## config.mk

```make
export PLATFORM = ihp-sg13g2
export DESIGN_NAME = scan_sched
export DESIGN_NICKNAME = d
export VERILOG_FILES = /design/src/rtl/scan_sched.sv
export SDC_FILE = /design/constraint.sdc
export NUM_CORES = 1
export LEC_CHECK = 0
export BUFFER_PORTS_ARGS = -buffer_cell sg13g2_buf_1
export CORE_ASPECT_RATIO = 0.75
export CORE_MARGIN = 17
export CORE_UTILIZATION = 36
export CTS_CLUSTER_DIAMETER = 200
export DETAILED_ROUTE_END_ITERATION = 7
export PLACE_DENSITY = 0.62
export SLEW_MARGIN = 20
export SYNTH_ARGS = -nofsm -noshare
export SYNTH_HDL_FRONTEND = slang
export SYNTH_SLANG_ARGS = --single-unit
```

## constraint.sdc

```tcl
create_clock -name clk -period 1.4 [get_ports clk]
set_input_delay 0.14 -clock clk [delete_from_list [all_inputs] [get_ports clk]]
set_output_delay 0.14 -clock clk [all_outputs]
set_load 0.01 [all_outputs]
```

## src/rtl/scan_sched.sv

```systemverilog
// scan_sched: shares one prescaled tick between the display refresh and keypad scan.
//   clk, clr (sync active-low) ; en scan enable ; row_ack decoder took the row sample
//   an/col active-low one-hot digit anodes and keypad columns ; dig_sel slot index
//   row_stb rows valid for column dig_sel until acked ; frame_stb pulse on index wrap 3->0
module scan_sched #(
  parameter int PRESCALE = 25000
) (
  input  logic       clk,
  input  logic       clr,
  input  logic       en,
  input  logic       row_ack,
  output logic [3:0] an,
  output logic [3:0] col,
  output logic [1:0] dig_sel,
  output logic       row_stb,
  output logic       frame_stb
);
  localparam int CW = $clog2(PRESCALE);
  typedef enum logic [1:0] {IDLE, DISP, KDRV, KSMP} state_t;
  state_t state;
  logic [1:0] idx;
  logic [CW-1:0] count;
  logic tick;
  assign tick = count == CW'(PRESCALE - 1);
  assign dig_sel = idx;
  function automatic logic [3:0] sel(input logic [1:0] i);
    return ~(4'b0001 << i);
  endfunction
  // Outputs are loaded together with the next state so they stay registered.
  always_ff @(posedge clk) begin
    if (!clr || !en) begin
      state <= IDLE;
      idx <= 2'd0;
      count <= '0;
      an <= 4'hF;
      col <= 4'hF;
      row_stb <= 1'b0;
      frame_stb <= 1'b0;
    end else begin
      frame_stb <= 1'b0;
      count <= count + CW'(1);
      case (state)
        IDLE: begin
          state <= DISP;
          idx <= 2'd0;
          count <= '0;
          an <= sel(2'd0);
        end
        DISP: if (tick) begin
          state <= KDRV;
          count <= '0;
          an <= 4'hF;
          col <= sel(idx);
        end
        KDRV: if (tick) begin
          state <= KSMP;
          count <= '0;
          row_stb <= 1'b1;
        end
        default: if (row_ack) begin
          state <= DISP;
          count <= '0;
          idx <= idx + 2'd1;
          an <= sel(idx + 2'd1);
          col <= 4'hF;
          row_stb <= 1'b0;
          frame_stb <= idx == 2'd3;
        end
      endcase
    end
  end
endmodule
```

## ihp-sg13g2_excerpts/config.mk

```make
# From ihp-sg13g2/config.mk (excerpt)
# The design's config.mk overrides what is set with ?=.
export DONT_USE_CELLS += \
sg13g2_lgcp_1 \
sg13g2_sighold \
sg13g2_slgcp_1 \
sg13g2_dfrbp_2
export IO_PLACER_V ?= Metal2
export IO_PLACER_H ?= Metal3
export MIN_ROUTING_LAYER    ?= Metal2
export MAX_ROUTING_LAYER    ?= Metal5
```

## ihp-sg13g2_excerpts/tech.lef

```lef
# From ihp-sg13g2/lef/sg13g2_tech.lef (excerpt)
LAYER Metal1
  TYPE ROUTING ;
  DIRECTION HORIZONTAL ;
  PITCH 0.42 ;
  WIDTH 0.16 ;
END Metal1
LAYER Metal2
  TYPE ROUTING ;
  DIRECTION VERTICAL ;
  PITCH 0.48 ;
  WIDTH 0.20 ;
END Metal2
LAYER Metal3
  TYPE ROUTING ;
  DIRECTION HORIZONTAL ;
  PITCH 0.42 ;
  WIDTH 0.20 ;
END Metal3
LAYER Metal4
  TYPE ROUTING ;
  DIRECTION VERTICAL ;
  PITCH 0.48 ;
  WIDTH 0.20 ;
END Metal4
LAYER Metal5
  TYPE ROUTING ;
  DIRECTION HORIZONTAL ;
  PITCH 0.42 ;
  WIDTH 0.20 ;
END Metal5
# From ihp-sg13g2/lef/sg13g2_stdcell.lef (excerpt)
SITE CoreSite
  CLASS CORE ;
  SIZE 0.48 BY 3.78 ;
END CoreSite
```

## ihp-sg13g2_excerpts/setRC.tcl

```tcl
# From ihp-sg13g2/setRC.tcl (excerpt)
# Resistance in kohm and capacitance in pF, per um of wire. Final timing uses extracted values instead.
set_layer_rc -layer Metal2 -resistance 2.53519E-03 -capacitance 1.69121E-04
set_layer_rc -layer Metal3 -resistance 1.54329E-03 -capacitance 1.82832E-04
set_layer_rc -layer Metal4 -resistance 6.31424E-04 -capacitance 1.66454E-04
set_layer_rc -layer Metal5 -resistance 6.84051E-04 -capacitance 8.57431E-05
set_wire_rc -signal -resistance 2.07259E-03 -capacitance 1.73072E-04
set_wire_rc -clock -resistance 2.48603E-03 -capacitance 1.44812E-04
```

## ihp-sg13g2_excerpts/cells.lib

```liberty
/* Parts of the Liberty data used for synthesis and timing (excerpt, values as in the source).
   Cells: for some kinds of gate, the type with the most instances after synthesis of the first run.
   It also covers part of the worst setup path after layout of the first run. Some of that path's
   arcs have their delay table, with only the index points near the path's slews and loads. Of an
   arc's conditions, only those that set its delay on the path are kept. Further tables are
   examples, with their first few index points only. Other cells, attributes and tables are omitted.
   */
/* ihp-sg13g2/lib/sg13g2_stdcell_typ_1p20V_25C.lib */
library (sg13g2_stdcell_typ_1p20V_25C) {
  delay_model : table_lookup;
  capacitive_load_unit (1,pf);
  leakage_power_unit : "1pW";
  time_unit : "1ns";
  voltage_unit : "1V";
  nom_temperature : 25;
  nom_voltage : 1.2;
  operating_conditions (sg13g2_stdcell_typ_1p20V_25C) {
    process : 1;
    temperature : 25;
    voltage : 1.2;
  }
  lu_table_template (TIMING_DELAY_7x7ds1) {
    variable_1 : input_net_transition;
    variable_2 : total_output_net_capacitance;
  }
  power_lut_template (passive_POWER_7x1ds1) {
    variable_1 : input_transition_time;
  }
  cell (sg13g2_a21oi_1) {
    area : 9.072;
    cell_leakage_power : 114.477;
    pin (Y) {
      direction : "output";
      function : "!((A1*A2)+B1)";
    }
    pin (A1) {
      direction : "input";
      capacitance : 0.00301392;
      rise_capacitance : 0.00298592;
      fall_capacitance : 0.00304192;
    }
    pin (A2) {
      direction : "input";
      capacitance : 0.00304949;
      rise_capacitance : 0.00309582;
      fall_capacitance : 0.00300316;
    }
    pin (B1) {
      direction : "input";
      capacitance : 0.00287829;
      rise_capacitance : 0.0029488;
      fall_capacitance : 0.00280779;
    }
  }
  cell (sg13g2_a221oi_1) {
    area : 14.5152;
    pin (Y) {
      direction : "output";
      function : "!((A1*A2)+(B1*B2)+C1)";
      timing () {
        related_pin : "B2";
        timing_sense : negative_unate;
        timing_type : combinational;
        when : "(A1 * !A2 * B1 * !C1)";
        cell_rise (TIMING_DELAY_7x7ds1) {
          index_1 ("0.0186, 0.0966, 0.174");
          index_2 ("0.001, 0.0234");
          values ( \
            "0.107336, 0.3069", \
            "0.136267, 0.33759", \
            "0.157489, 0.364341" \
          );
        }
      }
    }
    pin (A1) {
      direction : "input";
      capacitance : 0.00296655;
      rise_capacitance : 0.00294125;
      fall_capacitance : 0.00299185;
    }
    pin (A2) {
      direction : "input";
      capacitance : 0.00300247;
      rise_capacitance : 0.00305076;
      fall_capacitance : 0.00295419;
    }
    pin (B1) {
      direction : "input";
      capacitance : 0.00292453;
      rise_capacitance : 0.00291621;
      fall_capacitance : 0.00293285;
    }
    pin (B2) {
      direction : "input";
      capacitance : 0.00302059;
      rise_capacitance : 0.00308525;
      fall_capacitance : 0.00295594;
    }
    pin (C1) {
      direction : "input";
      capacitance : 0.0028559;
      rise_capacitance : 0.00293337;
      fall_capacitance : 0.00277843;
    }
  }
  cell (sg13g2_dfrbpq_1) {
    area : 48.9888;
    cell_leakage_power : 510.516;
    pin (Q) {
      direction : "output";
      function : "IQ";
      timing () {
        related_pin : "CLK";
        timing_sense : non_unate;
        timing_type : rising_edge;
        cell_rise (TIMING_DELAY_7x7ds1) {
          index_1 ("0.0186, 0.0966, 0.174");
          index_2 ("0.001, 0.0234, 0.039");
          values ( \
            "0.156312, 0.221556, 0.264872", \
            "0.193883, 0.259702, 0.303134", \
            "0.219552, 0.28525, 0.328671" \
          );
        }
      }
    }
    pin (CLK) {
      direction : "input";
      capacitance : 0.00276968;
      rise_capacitance : 0.00296935;
      fall_capacitance : 0.00253673;
      internal_power () {
        rise_power (passive_POWER_7x1ds1) {
          index_1 ("0.0186, 0.0966, 0.174");
          values ( \
            "0.0110468, 0.0106605, 0.0106869" \
          );
        }
      }
    }
    pin (D) {
      direction : "input";
      capacitance : 0.00141962;
      rise_capacitance : 0.00140953;
      fall_capacitance : 0.00142972;
    }
    pin (RESET_B) {
      direction : "input";
      capacitance : 0.00508666;
      rise_capacitance : 0.00509659;
      fall_capacitance : 0.00507838;
    }
    ff (IQ,IQN) {
      clear : "RESET_B'";
      clocked_on : "CLK";
      next_state : "D";
    }
  }
  cell (sg13g2_nand2_1) {
    area : 7.2576;
    cell_leakage_power : 81.2456;
    pin (Y) {
      direction : "output";
      function : "!(A*B)";
    }
    pin (A) {
      direction : "input";
      capacitance : 0.00288593;
      rise_capacitance : 0.00292764;
      fall_capacitance : 0.00284422;
    }
    pin (B) {
      direction : "input";
      capacitance : 0.00297812;
      rise_capacitance : 0.00309603;
      fall_capacitance : 0.0028602;
    }
  }
  cell (sg13g2_nand4_1) {
    area : 10.8864;
    pin (Y) {
      direction : "output";
      function : "!(A*B*C*D)";
      timing () {
        related_pin : "A";
        timing_sense : negative_unate;
        timing_type : combinational;
        cell_fall (TIMING_DELAY_7x7ds1) {
          index_1 ("0.0186, 0.0966, 0.174, 0.3294");
          index_2 ("0.0234, 0.039, 0.0648");
          values ( \
            "0.23621, 0.358715, 0.560983", \
            "0.269501, 0.392465, 0.595222", \
            "0.302745, 0.426483, 0.629321", \
            "0.362824, 0.492718, 0.69756" \
          );
        }
      }
    }
    pin (A) {
      direction : "input";
      capacitance : 0.00287103;
      rise_capacitance : 0.00290247;
      fall_capacitance : 0.00283958;
    }
    pin (B) {
      direction : "input";
      capacitance : 0.00301034;
      rise_capacitance : 0.00310698;
      fall_capacitance : 0.00291369;
    }
    pin (C) {
      direction : "input";
      capacitance : 0.00302907;
      rise_capacitance : 0.00313842;
      fall_capacitance : 0.00291972;
    }
    pin (D) {
      direction : "input";
      capacitance : 0.00299934;
      rise_capacitance : 0.00312127;
      fall_capacitance : 0.00287742;
    }
  }
  cell (sg13g2_nor2_1) {
    area : 7.2576;
    cell_leakage_power : 82.9235;
    pin (Y) {
      direction : "output";
      function : "!(A+B)";
    }
    pin (A) {
      direction : "input";
      capacitance : 0.00304068;
      rise_capacitance : 0.00301218;
      fall_capacitance : 0.00306918;
    }
    pin (B) {
      direction : "input";
      capacitance : 0.00291906;
      rise_capacitance : 0.00299277;
      fall_capacitance : 0.00284534;
    }
  }
  cell (sg13g2_or2_1) {
    area : 9.072;
    pin (X) {
      direction : "output";
      function : "(A+B)";
      timing () {
        related_pin : "B";
        timing_sense : positive_unate;
        timing_type : combinational;
        cell_fall (TIMING_DELAY_7x7ds1) {
          index_1 ("0.174, 0.3294");
          index_2 ("0.001, 0.0234");
          values ( \
            "0.140645, 0.207804", \
            "0.173712, 0.24389" \
          );
        }
      }
    }
    pin (A) {
      direction : "input";
      capacitance : 0.00246875;
      rise_capacitance : 0.0024593;
      fall_capacitance : 0.00247819;
    }
    pin (B) {
      direction : "input";
      capacitance : 0.00229712;
      rise_capacitance : 0.00234896;
      fall_capacitance : 0.00224527;
    }
  }
  cell (sg13g2_xnor2_1) {
    area : 14.5152;
    cell_leakage_power : 194.767;
    pin (Y) {
      direction : "output";
      function : "!(A^B)";
    }
    pin (A) {
      direction : "input";
      capacitance : 0.00562179;
      rise_capacitance : 0.00565498;
      fall_capacitance : 0.0055886;
    }
    pin (B) {
      direction : "input";
      capacitance : 0.00508831;
      rise_capacitance : 0.00510961;
      fall_capacitance : 0.00506701;
    }
  }
}
```

Word-level counts from Yosys, hierarchy flattened
Cells that the tools add are included. W data, S select, Z words.

Flip-flop bits (word level): 29. Output and inout bits: 12. Logic and storage cells: 60.

Add/sub/neg operators: 2. Equality and inequality tests: 6. Shifts and indexed selects: 2. Mux-type cells: 18. Bitwise logic cells: 7. Reduce and logical (&&, ||, !) cells: 18.

Operator list (number): $mux W15 (2); $pmux W15 S2 (1); $mux W4 (4); $add A15 B1 Y15 const B (1); $eq A15 B15 Y1 const B (1); $pmux W4 S3 (1); $reduce_and A3 Y1 (4); $mux W2 (4); $not A4 Y4 (2); $pmux W4 S2 (1); $shl A1 B2 Y4 const A (2); $pmux W2 S3 (1); $reduce_bool A2 Y1 (3); $reduce_or A2 Y1 (3); $not A1 Y1 (5); $reduce_or A5 Y1 (1); $eq A2 B2 Y1 const B (2); $ne A2 B2 Y1 const B (2); $pmux W2 S2 (1); $reduce_bool A4 Y1 (1); $reduce_bool A3 Y1 (1); $add A2 B1 Y2 const B (1); $eq A2 B1 Y1 const B (1); $logic_not A1 Y1 (2); other kinds (5) (6).

Logic depth before layout (Yosys ltp)
Gate-level depths: netlist of the first run.

Depth in word-level cells: 5. Gate-level depth with buffers: 6. Depth with buffers taken out: 4.

Worst setup path after synthesis of the first run
Ideal clock, no wire load.

Path type: register to register. Start point: register count[4]. End point: register count[13]. Arrival time: 908 ps. Data required time: 1262 ps. Slack: 354 ps. Stages on the path, launching flop included: 6. Buffers on the path: 1. Period minus slack after synthesis: 1046 ps. Path through: dfrbpq_1 -> nand4_1 -> or2_1 -> buf_4 -> or3_1 -> a221oi_1.

Cells in the longest elaborated chain, start to end: 3.

RTL lines: start: declaration (RTL line 22) `logic [CW-1:0] count;`; start signal: assignment (RTL line 41) `count <= count + CW'(1);`; $add A15 B1 Y15 / $eq A15 B15 Y1 (equally long branches) (RTL line 41, 24); $mux W15, on equally long branches (RTL line 60, 49, 55); $pmux W15 S2 (*) (RTL line 42) `case (state)`.

Mark *: on every way between the ends. The rest lies on a longest branch, timed or not. A chain may end at the register's enable or synchronous reset.

Worst setup path after layout of the first run
Start point: register count[3]. End point: register count[14].

The elaborated chain is that of the path after synthesis.

The excerpt's cells in the synthesized netlist of the first run
Cells by type: dfrbpq_1 (number 29, total area 1420.7 µm²); nor2_1 (number 13, total area 94.3 µm²); nand2_1 (number 12, total area 87.1 µm²); xnor2_1 (number 8, total area 116.1 µm²); a21oi_1 (number 7, total area 63.5 µm²); or2_1 (number 7, total area 63.5 µm²); nand4_1 (number 6, total area 65.3 µm²); a221oi_1 (number 3, total area 43.5 µm²); other types (20) (number 80, total area 901.8 µm²); all cells (number 165, total area 2855.9 µm²).

Slew, load and delay along the final worst setup path of the first run
Loads are pin plus wire capacitance. Wire resistance can move a delay away from a plain table lookup.

Path type: register to register. Launch clock arrival: 0.2204 ns.

Arcs: dfrbpq_1 (pins CLK->Q, transitions rise->rise, wire delay to the input 0.0000 ns, input slew 0.0354 ns, output load 0.0279 pF, arc delay 0.2422 ns, arrival at the output 0.4625 ns); nand4_1 (pins A->Y, transitions rise->fall, wire delay to the input 0.0003 ns, input slew 0.1189 ns, output load 0.0268 pF, arc delay 0.3052 ns, arrival at the output 0.7680 ns); or2_1 (pins B->X, transitions fall->fall, wire delay to the input 0.0002 ns, input slew 0.3165 ns, output load 0.0217 pF, arc delay 0.2354 ns, arrival at the output 1.0037 ns); or3_1 (pins B->X, transitions fall->fall, wire delay to the input 0.0002 ns, input slew 0.0897 ns, output load 0.0038 pF, arc delay 0.1633 ns, arrival at the output 1.1671 ns); a221oi_1 (pins B2->Y, transitions fall->rise, wire delay to the input 0.0000 ns, input slew 0.0363 ns, output load 0.0027 pF, arc delay 0.1288 ns, arrival at the output 1.2960 ns).

Arrival time: 1.2960 ns. Data required time: 1.4825 ns. Slack: 0.1864 ns.

==> out/metrics.cfg, run 1 <==
[critical_path]
r2r-end=count[14]$_SDFF_PP0_
path_max_fanout=6
critPathRequiredTime_ns=1.48
start_kind=flop
arrival_ns=1.30
cp-end-kind=flop
r2r_setup_slack_ns=0.19
r2r_cells=4
r2r-start=count[3]$_SDFF_PP0_
path_class=flop to flop

[sta]
rsz0062_at_grt=false
skew_ns=0.007283
finalMaxSlewViolations=0
tns_ns=0
whs_ns=0.1839
period_share_pct=86.68
fmax_ghz=0.8240
worst-slew-pin-transition_ns=0.3194
drv_fanout=0
max_slew_margin_pct=87.26
min_period_ns=1.214
hold_viol_final=0
setup_violations=0

[layout]
final-seq-area_sq_um=1421
multi_input_area_sq_um=1308
nNetsFinal=226
syn_to_final_growth_pct=15.50
fillerInstances=460
drive_gt1_share_pct=5.830
n_antenna_cell=0

[placed_design]
place_congestion=0.4566
hpwl_um=3524
io_buffers=15

[clock_tree]
numCtsBuffers=9
htree_levels=3
clock_path_buffers=2
numClockSinks=29
ctsResizeCount=0
clk_pin_slew_ns=0.04
hold_buffers=0
clkLatencyLatePin_ns=0.23
cts_root_buf=buf_4
cts_tree=built
cts_setup_buffers=0

[detailed_routing]
routed_wirelength_um=4629
drc=0
drtIter0Drc=58
via_per_inst=5.552
ant_nets=0
dr_total_vias=1238
post_drt_wl_per_cell_um=20.76
firstDrtPassIters=4

[yosys]
ys_warn_count=1
synth.avg_cell_area_sq_um=17.31
synth.cell_area_sq_um=2856
synth-seq-cells=29
netlist-cell-type-count=28
syn-instance-count=165
yosysSeqAreaShare_pct=49.75

[floorplan]
die_area_sq_um=15210
die_height_um=111.1
core-area_sq_um=7343
tap_cells=0
dieWidth_um=136.8
io_pins=16
placementRows=19
initial_utilization_pct=38.89

[global_route]
grt_first_pass_wirelength_um=7416
metal4_usage_pct=0
overflow=0
gr-usage-metal2_pct=9.875
grt_max_degree=9
grt_pass1_vias=1327
grt.metal3_usage_pct=8.606
antenna_found_initial=0
top_usage_layer=Metal2
grtUsageTotal_pct=4.589

[power_and_ir_drop]
ir_worst_vdd_mv=3.665
cellLeakagePower_nw=259.3
p_total_mw=1.581
p_per_area_nw_per_um2=479.2

[min_path]
hold_class=input port to flop
hold_start=clr
whs_path_depth=3
min_to=dig_sel[0]$_SDFFE_PP0P_

[status]
status=finished clean

[run]
maxCapViolCount=0

[cells in the mapped netlist]
master | n | area [sq um]
dfrbpq_1 | 29 | 1421
nor2_1 | 13 | 94.35
nand2_1 | 12 | 87.09
nand3_1 | 10 | 90.72
nor3_1 | 9 | 81.65
xnor2_1 | 8 | 116.1
a21oi_1 | 7 | 63.50
or2_1 | 7 | 63.50
mux2_1 | 6 | 108.9
nand3b_1 | 6 | 76.20
nand4_1 | 6 | 65.32
o21ai_1 | 6 | 54.43
buf_4 | 5 | 72.58
xor2_1 | 5 | 72.58
nand2b_1 | 4 | 36.29
or3_1 | 4 | 50.80
a221oi_1 | 3 | 43.55
and2_1 | 3 | 27.22
and3_1 | 3 | 38.10
buf_1 | 3 | 21.77
inv_1 | 3 | 16.33
nor2b_1 | 3 | 27.22
nor4_1 | 3 | 32.66
nor4_2 | 2 | 43.55
or2_2 | 2 | 21.77
a21o_1 | 1 | 12.70
buf_2 | 1 | 9.072
tiehi | 1 | 7.258
[sequential cells by signal, summed over array words and instances, names as in the netlist]
name       flops
dig_sel        2
count         15
col            4
an             4
row_stb        1
frame_stb      1
state          2
[metrics by stage]
stage	utilization [%]	cell area [sq um]	setup WS (ns)	cells
final	44.92	3299	0.1865	223
after detailed placement	42.92	3152	0.2132	211
after floorplan	-	3059	0.3543	193
after global routing	44.92	3299	0.07283	223
after CTS	44.92	3299	0.1968	223
after global placement	42.92	3152	0.2251	211
[worst max-delay path, cell delays in order (launching register included)]
cell	delay (ns)
dfrbpq_1	0.24
nand4_1	0.31
or2_1	0.24
or3_1	0.16
a221oi_1	0.13
[area by class of cell]
class | count | share of cell area (%)
timing repair buffer | 27 | 5.941
multi-input combinational | 123 | 39.66
sequential | 29 | 43.07
tie | 29 | 6.381
clock buffer | 9 | 3.960
clock inverter | 3 | 0.4950
inverter | 3 | 0.4950
[placed cells by master (no fill, tap or decap), types with 7 or more instances in the layout]
cell type  instances
dfrbpq_1          29
tiehi             29
buf_1             27
nor2_1            13
nand2_1           12
nand3_1           10
nor3_1             9
buf_4              9
xnor2_1            8
or2_1              7
a21oi_1            7
[worst max-delay path by stage]
stage,from,to,cells after the start
after detailed placement,count[3]$_SDFF_PP0_,count[14]$_SDFF_PP0_,4
after global routing,count[3]$_SDFF_PP0_,count[14]$_SDFF_PP0_,4
after global placement,count[5]$_SDFF_PP0_,count[14]$_SDFF_PP0_,4
after CTS,count[3]$_SDFF_PP0_,count[14]$_SDFF_PP0_,4
final,count[3]$_SDFF_PP0_,count[14]$_SDFF_PP0_,4
after floorplan,count[4]$_SDFF_PP0_,count[13]$_SDFF_PP0_,5
[power breakdown]
part           total [mW]  switching, mW  internal, mW
Clock               0.452          0.211         0.241
Combinational      0.0333         0.0247       0.00855
Sequential           1.09        0.00312          1.09
[cell families after synthesis]
kind of cell,share of synthesized area (%)
and+or+nand+nor,29.29
buffers and inverters,4.193
muxes,3.812
AOI/OAI and AO/OA,6.099
other,0.2541
DFF,49.75
xor gates and xnor gates,6.607
[metal layers]
| layer | wire, um | up-vias |
|---|---|---|
| Metal1 | - | 681 |
| Metal2 | 2188 | 546 |
| Metal3 | 2387 | 11 |
| Metal4 | 52 | 0 |
| Metal5 | 0 | - |
Power figures use the tool's default switching activity.
==> run 2: changes to the inputs <==
--- a/config.mk
+++ b/config.mk
@@ -9,9 +9,10 @@
 export CORE_ASPECT_RATIO = 0.75
 export CORE_MARGIN = 17
 export CORE_UTILIZATION = 36
+export CTS_BUF_LIST = sg13g2_buf_4 sg13g2_buf_8
 export CTS_CLUSTER_DIAMETER = 200
 export DETAILED_ROUTE_END_ITERATION = 7
-export PLACE_DENSITY = 0.62
+export PLACE_DENSITY = 0.64
 export SLEW_MARGIN = 20
 export SYNTH_ARGS = -nofsm -noshare
 export SYNTH_HDL_FRONTEND = slang
==> constraint.sdc (replaced) <==
create_clock -name clk -period 1.1 [get_ports clk]
set_input_delay 0.11 -clock clk [delete_from_list [all_inputs] [get_ports clk]]
set_output_delay 0.11 -clock clk [all_outputs]
set_load 0.01 [all_outputs]
==> run 2 against run 1 <==
Against the previous run:
- fmax grew 15%
- sequential power grew 28%
- sequential cell count is the same
- worst setup slack lost 0.14 ns
- final cell count grew 6.7%
- critical endpoint is now count[11]$_SDFF_PP0_
- largest power group unchanged
==> out/metrics.cfg, run 2 (synthesis gave the netlist of run 1 again) <==
[layout]
nNetsFinal=241  ; +6.6%
fin_area_sq_um=3444  ; +4.4%
largest_reg_flops=15  ; unchanged
layoutNonFillerInstCount=238  ; +6.7%
reg_top3=count: 15 flops, an: 4 flops, col: 4 flops
final_cell_mix=buf_1 (37), tiehi (29), dfrbpq_1 (27)
drive_gt1_share_pct=10.08  ; +4.3 points
syn_to_final_growth_pct=20.58
final_common_cell=buf_1
top_register=count
n_antenna_cell=0  ; unchanged

[floorplan]
dieWidth_um=136.8  ; unchanged
die_area_sq_um=15210  ; unchanged
core-area_sq_um=7343  ; unchanged
placementRows=19  ; unchanged
tap_cells=0  ; unchanged
die_height_um=111.1  ; unchanged
io_pins=16  ; unchanged
initial_utilization_pct=38.89  ; unchanged

[power_and_ir_drop]
seq_power_share_pct=69.9  ; +0.6 points
ir_worst_vdd_mv=3.721  ; +1.5%
p_sw_uw=286.2  ; +20%
pwr-share-comb_pct=2.1  ; about the same
cellLeakagePower_nw=250.7  ; -3.3%
internal_power_mw=1.708  ; +27%
p_per_area_nw_per_um2=579.0  ; +21%
pwr-share-clk_pct=28.0  ; -0.6 points
switching_share_pct=14.35  ; -0.77 points

[placed_design]
place_congestion=0.4537  ; -0.64%
dp_cells=223  ; +5.7%
io_buffers=15  ; unchanged
post_dp_cell_area_sq_um=3242  ; +2.9%
hpwl_um=3552  ; +0.79%

[global_route]
antenna_found_initial=0  ; unchanged
grt_max_degree=9  ; unchanged
grt_first_pass_wirelength_um=7639  ; +3.0%
overflow=0  ; unchanged
grt_pass1_vias=1360  ; +2.5%
grtUsageTotal_pct=4.642  ; +0.053 points

[detailed_routing]
routed-wl-metal3_um=2280  ; -4.5%
post_drt_wl_per_cell_um=19.37  ; -6.7%
routed_wirelength_um=4610  ; -0.41%
drc=0  ; unchanged
metal2_length_um=2328  ; +6.4%
ant_nets=0  ; unchanged
firstDrtPassIters=4  ; unchanged
dr_total_vias=1262  ; +1.9%
via_per_inst=5.303  ; -4.5%
drtIter0Drc=44  ; -24%
wl_metal4_um=0  ; -100%

[sta]
whs_ns=0.1818  ; -0.002114 ns
tns_ns=0  ; unchanged
drv_fanout=0  ; unchanged
fmax_ghz=0.9495  ; +15%
skew_ns=0.006864  ; -0.0004188 ns
finalMaxSlewViolations=0  ; unchanged
max_slew_margin_pct=91.44  ; +4.2 points
rsz0062_at_grt=true
setup_violations=0  ; unchanged
hold_viol_final=0  ; unchanged
worst-slew-pin-transition_ns=0.2146  ; -0.1047 ns
period_share_pct=95.74  ; +9.1 points
min_period_ns=1.053  ; -0.1604 ns

[critical_path]
start_kind=flop
path_class=flop to flop
cp-end-kind=flop
arrival_ns=1.15  ; -0.15 ns
path_max_fanout=5  ; -1
critPathRequiredTime_ns=1.20  ; -0.28 ns

[run]
maxCapViolCount=0  ; unchanged

[min_path]
hold_class=input port to flop

[clock_tree]
cts_root_buf=buf_4
cts_tree=built
numClockSinks=29  ; unchanged
clkLatencyLatePin_ns=0.22  ; about the same
clk_pin_slew_ns=0.04  ; about the same
clock_path_buffers=2  ; unchanged
htree_levels=3  ; unchanged
numCtsBuffers=9  ; unchanged

[status]
status=finished clean

-- run 2: changes by cell type in the layout (fill, tap and decap cells not counted), sizes merged --
cell  change
buf      +15
-- run 2: layout make-up --
type / count / area (sq um)
tie cells: 29 / 210.5
repair buffers: 42 / 313.9
clock inverters: 3 / 16.33
flip-flops and latches: 29 / 1424
inverters: 3 / 18.14
multi-input cells: 123 / 1330
fillers: 458 / 3899
clock buffers: 9 / 130.6
-- run 2: worst paths after layout --
check	from	end	slack (ns)	cells after the start
max	count[2]$_SDFF_PP0_	count[11]$_SDFF_PP0_	0.05	6
min	clr	state[0]$_SDFFE_PP0P_	0.18	3
max reg2reg	count[2]$_SDFF_PP0_	count[11]$_SDFF_PP0_	0.05	6
min reg2reg	row_stb$_SDFFE_PP0P_	row_stb$_SDFFE_PP0P_	0.30	2
-- run 2: power by group through the flow --
stage	sequential, mW	combinational (mW)	clock [mW]
3_3_place_gp	1.41	0.0412	0
2_1_floorplan	1.41	0.0317	0
5_1_grt	1.39	0.0490	0.624
3_5_place_dp	1.41	0.0409	0
6_report	1.39	0.0421	0.558
4_1_cts	1.39	0.0411	0.582
-- run 2: critical path: stages (launching register included) --
cell,delay (ns)
dfrbpq_2,0.20
nand3_1,0.12
buf_2,0.14
buf_1,0.09
nor4_1,0.20
xnor2_1,0.13
nor2_1,0.05
-- run 2: per-stage QoR --
| step | total power, mW | utilization (%) | worst slack [ns] |
|---|---|---|---|
| global route | 2.066 | 46.90 | -0.01434 |
| global placement | 1.449 | 44.16 | 0.06606 |
| detailed placement | 1.449 | 44.16 | 0.02623 |
| finish | 1.994 | 46.90 | 0.04686 |
| CTS | 2.016 | 46.16 | 0.003530 |
| floorplan | 1.438 | - | 0.05431 |
-- run 2: layer usage --
layer / vias to the layer above / share of wire [%] / GRT usage (%)
Metal4: 0 / 0 / 0
Metal3: 2 / 49 / 8.515
Metal5: - / 0 / 0
Metal1: 715 / - / -
Metal2: 545 / 50 / 10.25
-- run 2: timing repair --
item	in CTS	in global routing
endpoints found under the hold margin	0	0
gates resized for setup	0	9
setup endpoints to repair	0	11
setup buffers	0	3
hold buffers	0	0
==> run 3: changes to the inputs <==
--- a/config.mk
+++ b/config.mk
@@ -5,7 +5,7 @@
 export SDC_FILE = /design/constraint.sdc
 export NUM_CORES = 1
 export LEC_CHECK = 0
-export BUFFER_PORTS_ARGS = -buffer_cell sg13g2_buf_1
+export BUFFER_PORTS_ARGS = -buffer_cell sg13g2_buf_2
 export CORE_ASPECT_RATIO = 0.75
 export CORE_MARGIN = 17
 export CORE_UTILIZATION = 36
==> run 3 against run 2 <==
Against the previous run:
- fmax rose by 1.5%
- final cell count fell by 1.3%
- count of clock-buffer cells in the layout did not move
- register-to-register slack improved by 0.02 ns
- clock skew fell by 0.0024 ns
- worst setup slack improved by 0.015 ns
- clock power rose by 1%
- first-iteration DRC count rose by 45%
- power rose by 0.53%
- design area rose by 0.42%
- hold slack got worse by 0.022 ns
==> out/metrics.cfg, run 3 (synthesis gave the netlist of run 1 again) <==
[status]
status=finished clean

[floorplan]
tap_cells=0  ; unchanged
io_pins=16  ; unchanged
dieWidth_um=136.8  ; unchanged
die_height_um=111.1  ; unchanged
initial_utilization_pct=38.89  ; unchanged
core-area_sq_um=7343  ; unchanged
die_area_sq_um=15210  ; unchanged
placementRows=19  ; unchanged

[clock_tree]
numClockSinks=29  ; unchanged
cts_tree=built
cts_root_buf=buf_4
htree_levels=3  ; unchanged
clk_pin_slew_ns=0.04  ; about the same
clock_path_buffers=2  ; unchanged
numCtsBuffers=9  ; unchanged
clkLatencyLatePin_ns=0.22  ; about the same
hold_buffers=0  ; unchanged

[sta]
min_period_ns=1.038  ; -0.01528 ns
drv_fanout=0  ; unchanged
setup_ws_ns=0.06213  ; +0.01528 ns
worst-slew-pin-transition_ns=0.1917  ; -0.02290 ns
setup_violations=0  ; unchanged
rsz0062_at_grt=true
period_share_pct=94.35  ; -1.4 points
finalMaxSlewViolations=0  ; unchanged
max_slew_margin_pct=92.35  ; +0.91 points
tns_ns=0  ; unchanged
hold_viol_final=0  ; unchanged
fmax_ghz=0.9635  ; +1.5%
skew_ns=0.004464  ; -0.002401 ns

[layout]
final_cell_mix=dfrbpq_1 (29), tiehi (29), buf_2 (21)
n_antenna_cell=0  ; unchanged
largest_reg_flops=15  ; unchanged
syn_to_final_growth_pct=21.09
reg_top3=count: 15 flops, an: 4 flops, col: 4 flops
top_register=count
fin_util_pct=47.10  ; +0.20 points
fillerInstances=461  ; +0.66%
nNetsFinal=238  ; -1.2%
drive_gt1_share_pct=17.02  ; +6.9 points

[critical_path]
r2r-end=col[0]$_SDFFE_PP1P_
r2r-start=count[5]$_SDFF_PP0_
start_kind=flop
path_max_fanout=4  ; -1
arrival_ns=1.14  ; about the same
r2r_setup_slack_ns=0.06  ; +0.02 ns
r2r_cells=5  ; -1
critPathRequiredTime_ns=1.20  ; about the same
path_class=flop to flop
cp-end-kind=flop

[global_route]
grt_pass1_vias=1387  ; +2.0%
antenna_found_initial=0  ; unchanged
grt_max_degree=9  ; unchanged
grtUsageTotal_pct=4.880  ; +0.24 points
overflow=0  ; unchanged
grt_first_pass_wirelength_um=8236  ; +7.8%

[detailed_routing]
drtIter0Drc=64  ; +45%
firstDrtPassIters=4  ; unchanged
ant_nets=0  ; unchanged
drc=0  ; unchanged
routed_wirelength_um=4908  ; +6.5%
dr_total_vias=1268  ; +0.48%
via_per_inst=5.396  ; +1.8%
post_drt_wl_per_cell_um=20.89  ; +7.8%

[min_path]
whs_path_depth=3  ; unchanged
min_to=row_stb$_SDFFE_PP0P_
hold_start=clr
hold_class=input port to flop

[power_and_ir_drop]
ir_worst_vdd_mv=4.497  ; +21%
cellLeakagePower_nw=251.0  ; +0.15%
p_per_area_nw_per_um2=579.7  ; +0.11%

[placed_design]
hpwl_um=3885  ; +9.4%
io_buffers=15  ; unchanged
place_congestion=0.4552  ; +0.33%
post-place-ws_ns=0.002656  ; -0.02357 ns

[run]
maxCapViolCount=0  ; unchanged

run 3: cell types whose count changed in the layout (fill, tap and decap cells not counted), sizes merged:
cell,change
buf,-3
run 3: worst max-delay path by stage:
stage                                  to  slack, ns  cells past startpoint                 start
floorplan            count[13]$_SDFF_PP0_       0.05                      5   count[4]$_SDFF_PP0_
global placement     count[14]$_SDFF_PP0_       0.06                      5   count[2]$_SDFF_PP0_
detailed placement   count[13]$_SDFF_PP0_      0.003                      5   count[2]$_SDFF_PP0_
CTS                  count[13]$_SDFF_PP0_       0.01                      5   count[2]$_SDFF_PP0_
global route        state[0]$_SDFFE_PP0P_      -0.02                      5  count[13]$_SDFF_PP0_
finish                col[0]$_SDFFE_PP1P_       0.06                      5   count[5]$_SDFF_PP0_
run 3: stage by stage:
| stage | cell area (sq um) | power (mW) | hold WS (ns) | std cells |
|---|---|---|---|---|
| final | 3458 | 2.005 | 0.1596 | 235 |
| after global routing | 3458 | 2.081 | 0.1710 | 235 |
| after CTS | 3406 | 2.022 | 0.1517 | 233 |
| after detailed placement | 3257 | 1.451 | 0.2906 | 221 |
| after global placement | 3257 | 1.451 | 0.2874 | 221 |
| after floorplan | 3059 | 1.438 | 0.2773 | 193 |
run 3: cell type report:
| class | instances | area [sq um] | share of cell area [%] |
|---|---|---|---|
| tie | 29 | 210.5 | 6.086 |
| sequential | 29 | 1421 | 41.08 |
| inverter | 3 | 16.33 | 0.4722 |
| multi-input combinational | 123 | 1343 | 38.82 |
| clock inverter | 3 | 16.33 | 0.4722 |
| clock buffer | 9 | 130.6 | 3.778 |
| timing repair buffer | 39 | 321.1 | 9.286 |
run 3: worst max-delay path, stage by stage, from the launching register on:
cell	delay, ns
dfrbpq_1	0.23
nand2b_1	0.11
nor4_2	0.19
nand3_1	0.12
buf_2	0.13
mux2_1	0.15
run 3: power by group:
part | internal [mW] | switching, mW
clock network | 0.306 | 0.260
logic | 0.0125 | 0.0327
registers | 1.39 | 0.00339
total | 1.71 | 0.296
run 3: routing by layer:
| layer | wire length, um | GRT usage (%) | share of wire (%) | vias to the layer above |
|---|---|---|---|---|
| Metal1 | - | - | - | 708 |
| Metal2 | 2598 | 11.69 | 53 | 537 |
| Metal3 | 2206 | 8.197 | 45 | 23 |
| Metal4 | 104 | 0.1254 | 2.1 | 0 |
| Metal5 | 0 | 0 | 0 | - |
run 3: what timing repair did:
action,4_1_cts,5_1_grt
setup buffers,0,2
resized for setup,1,8
pin swaps,0,4
setup endpoints to repair,1,10
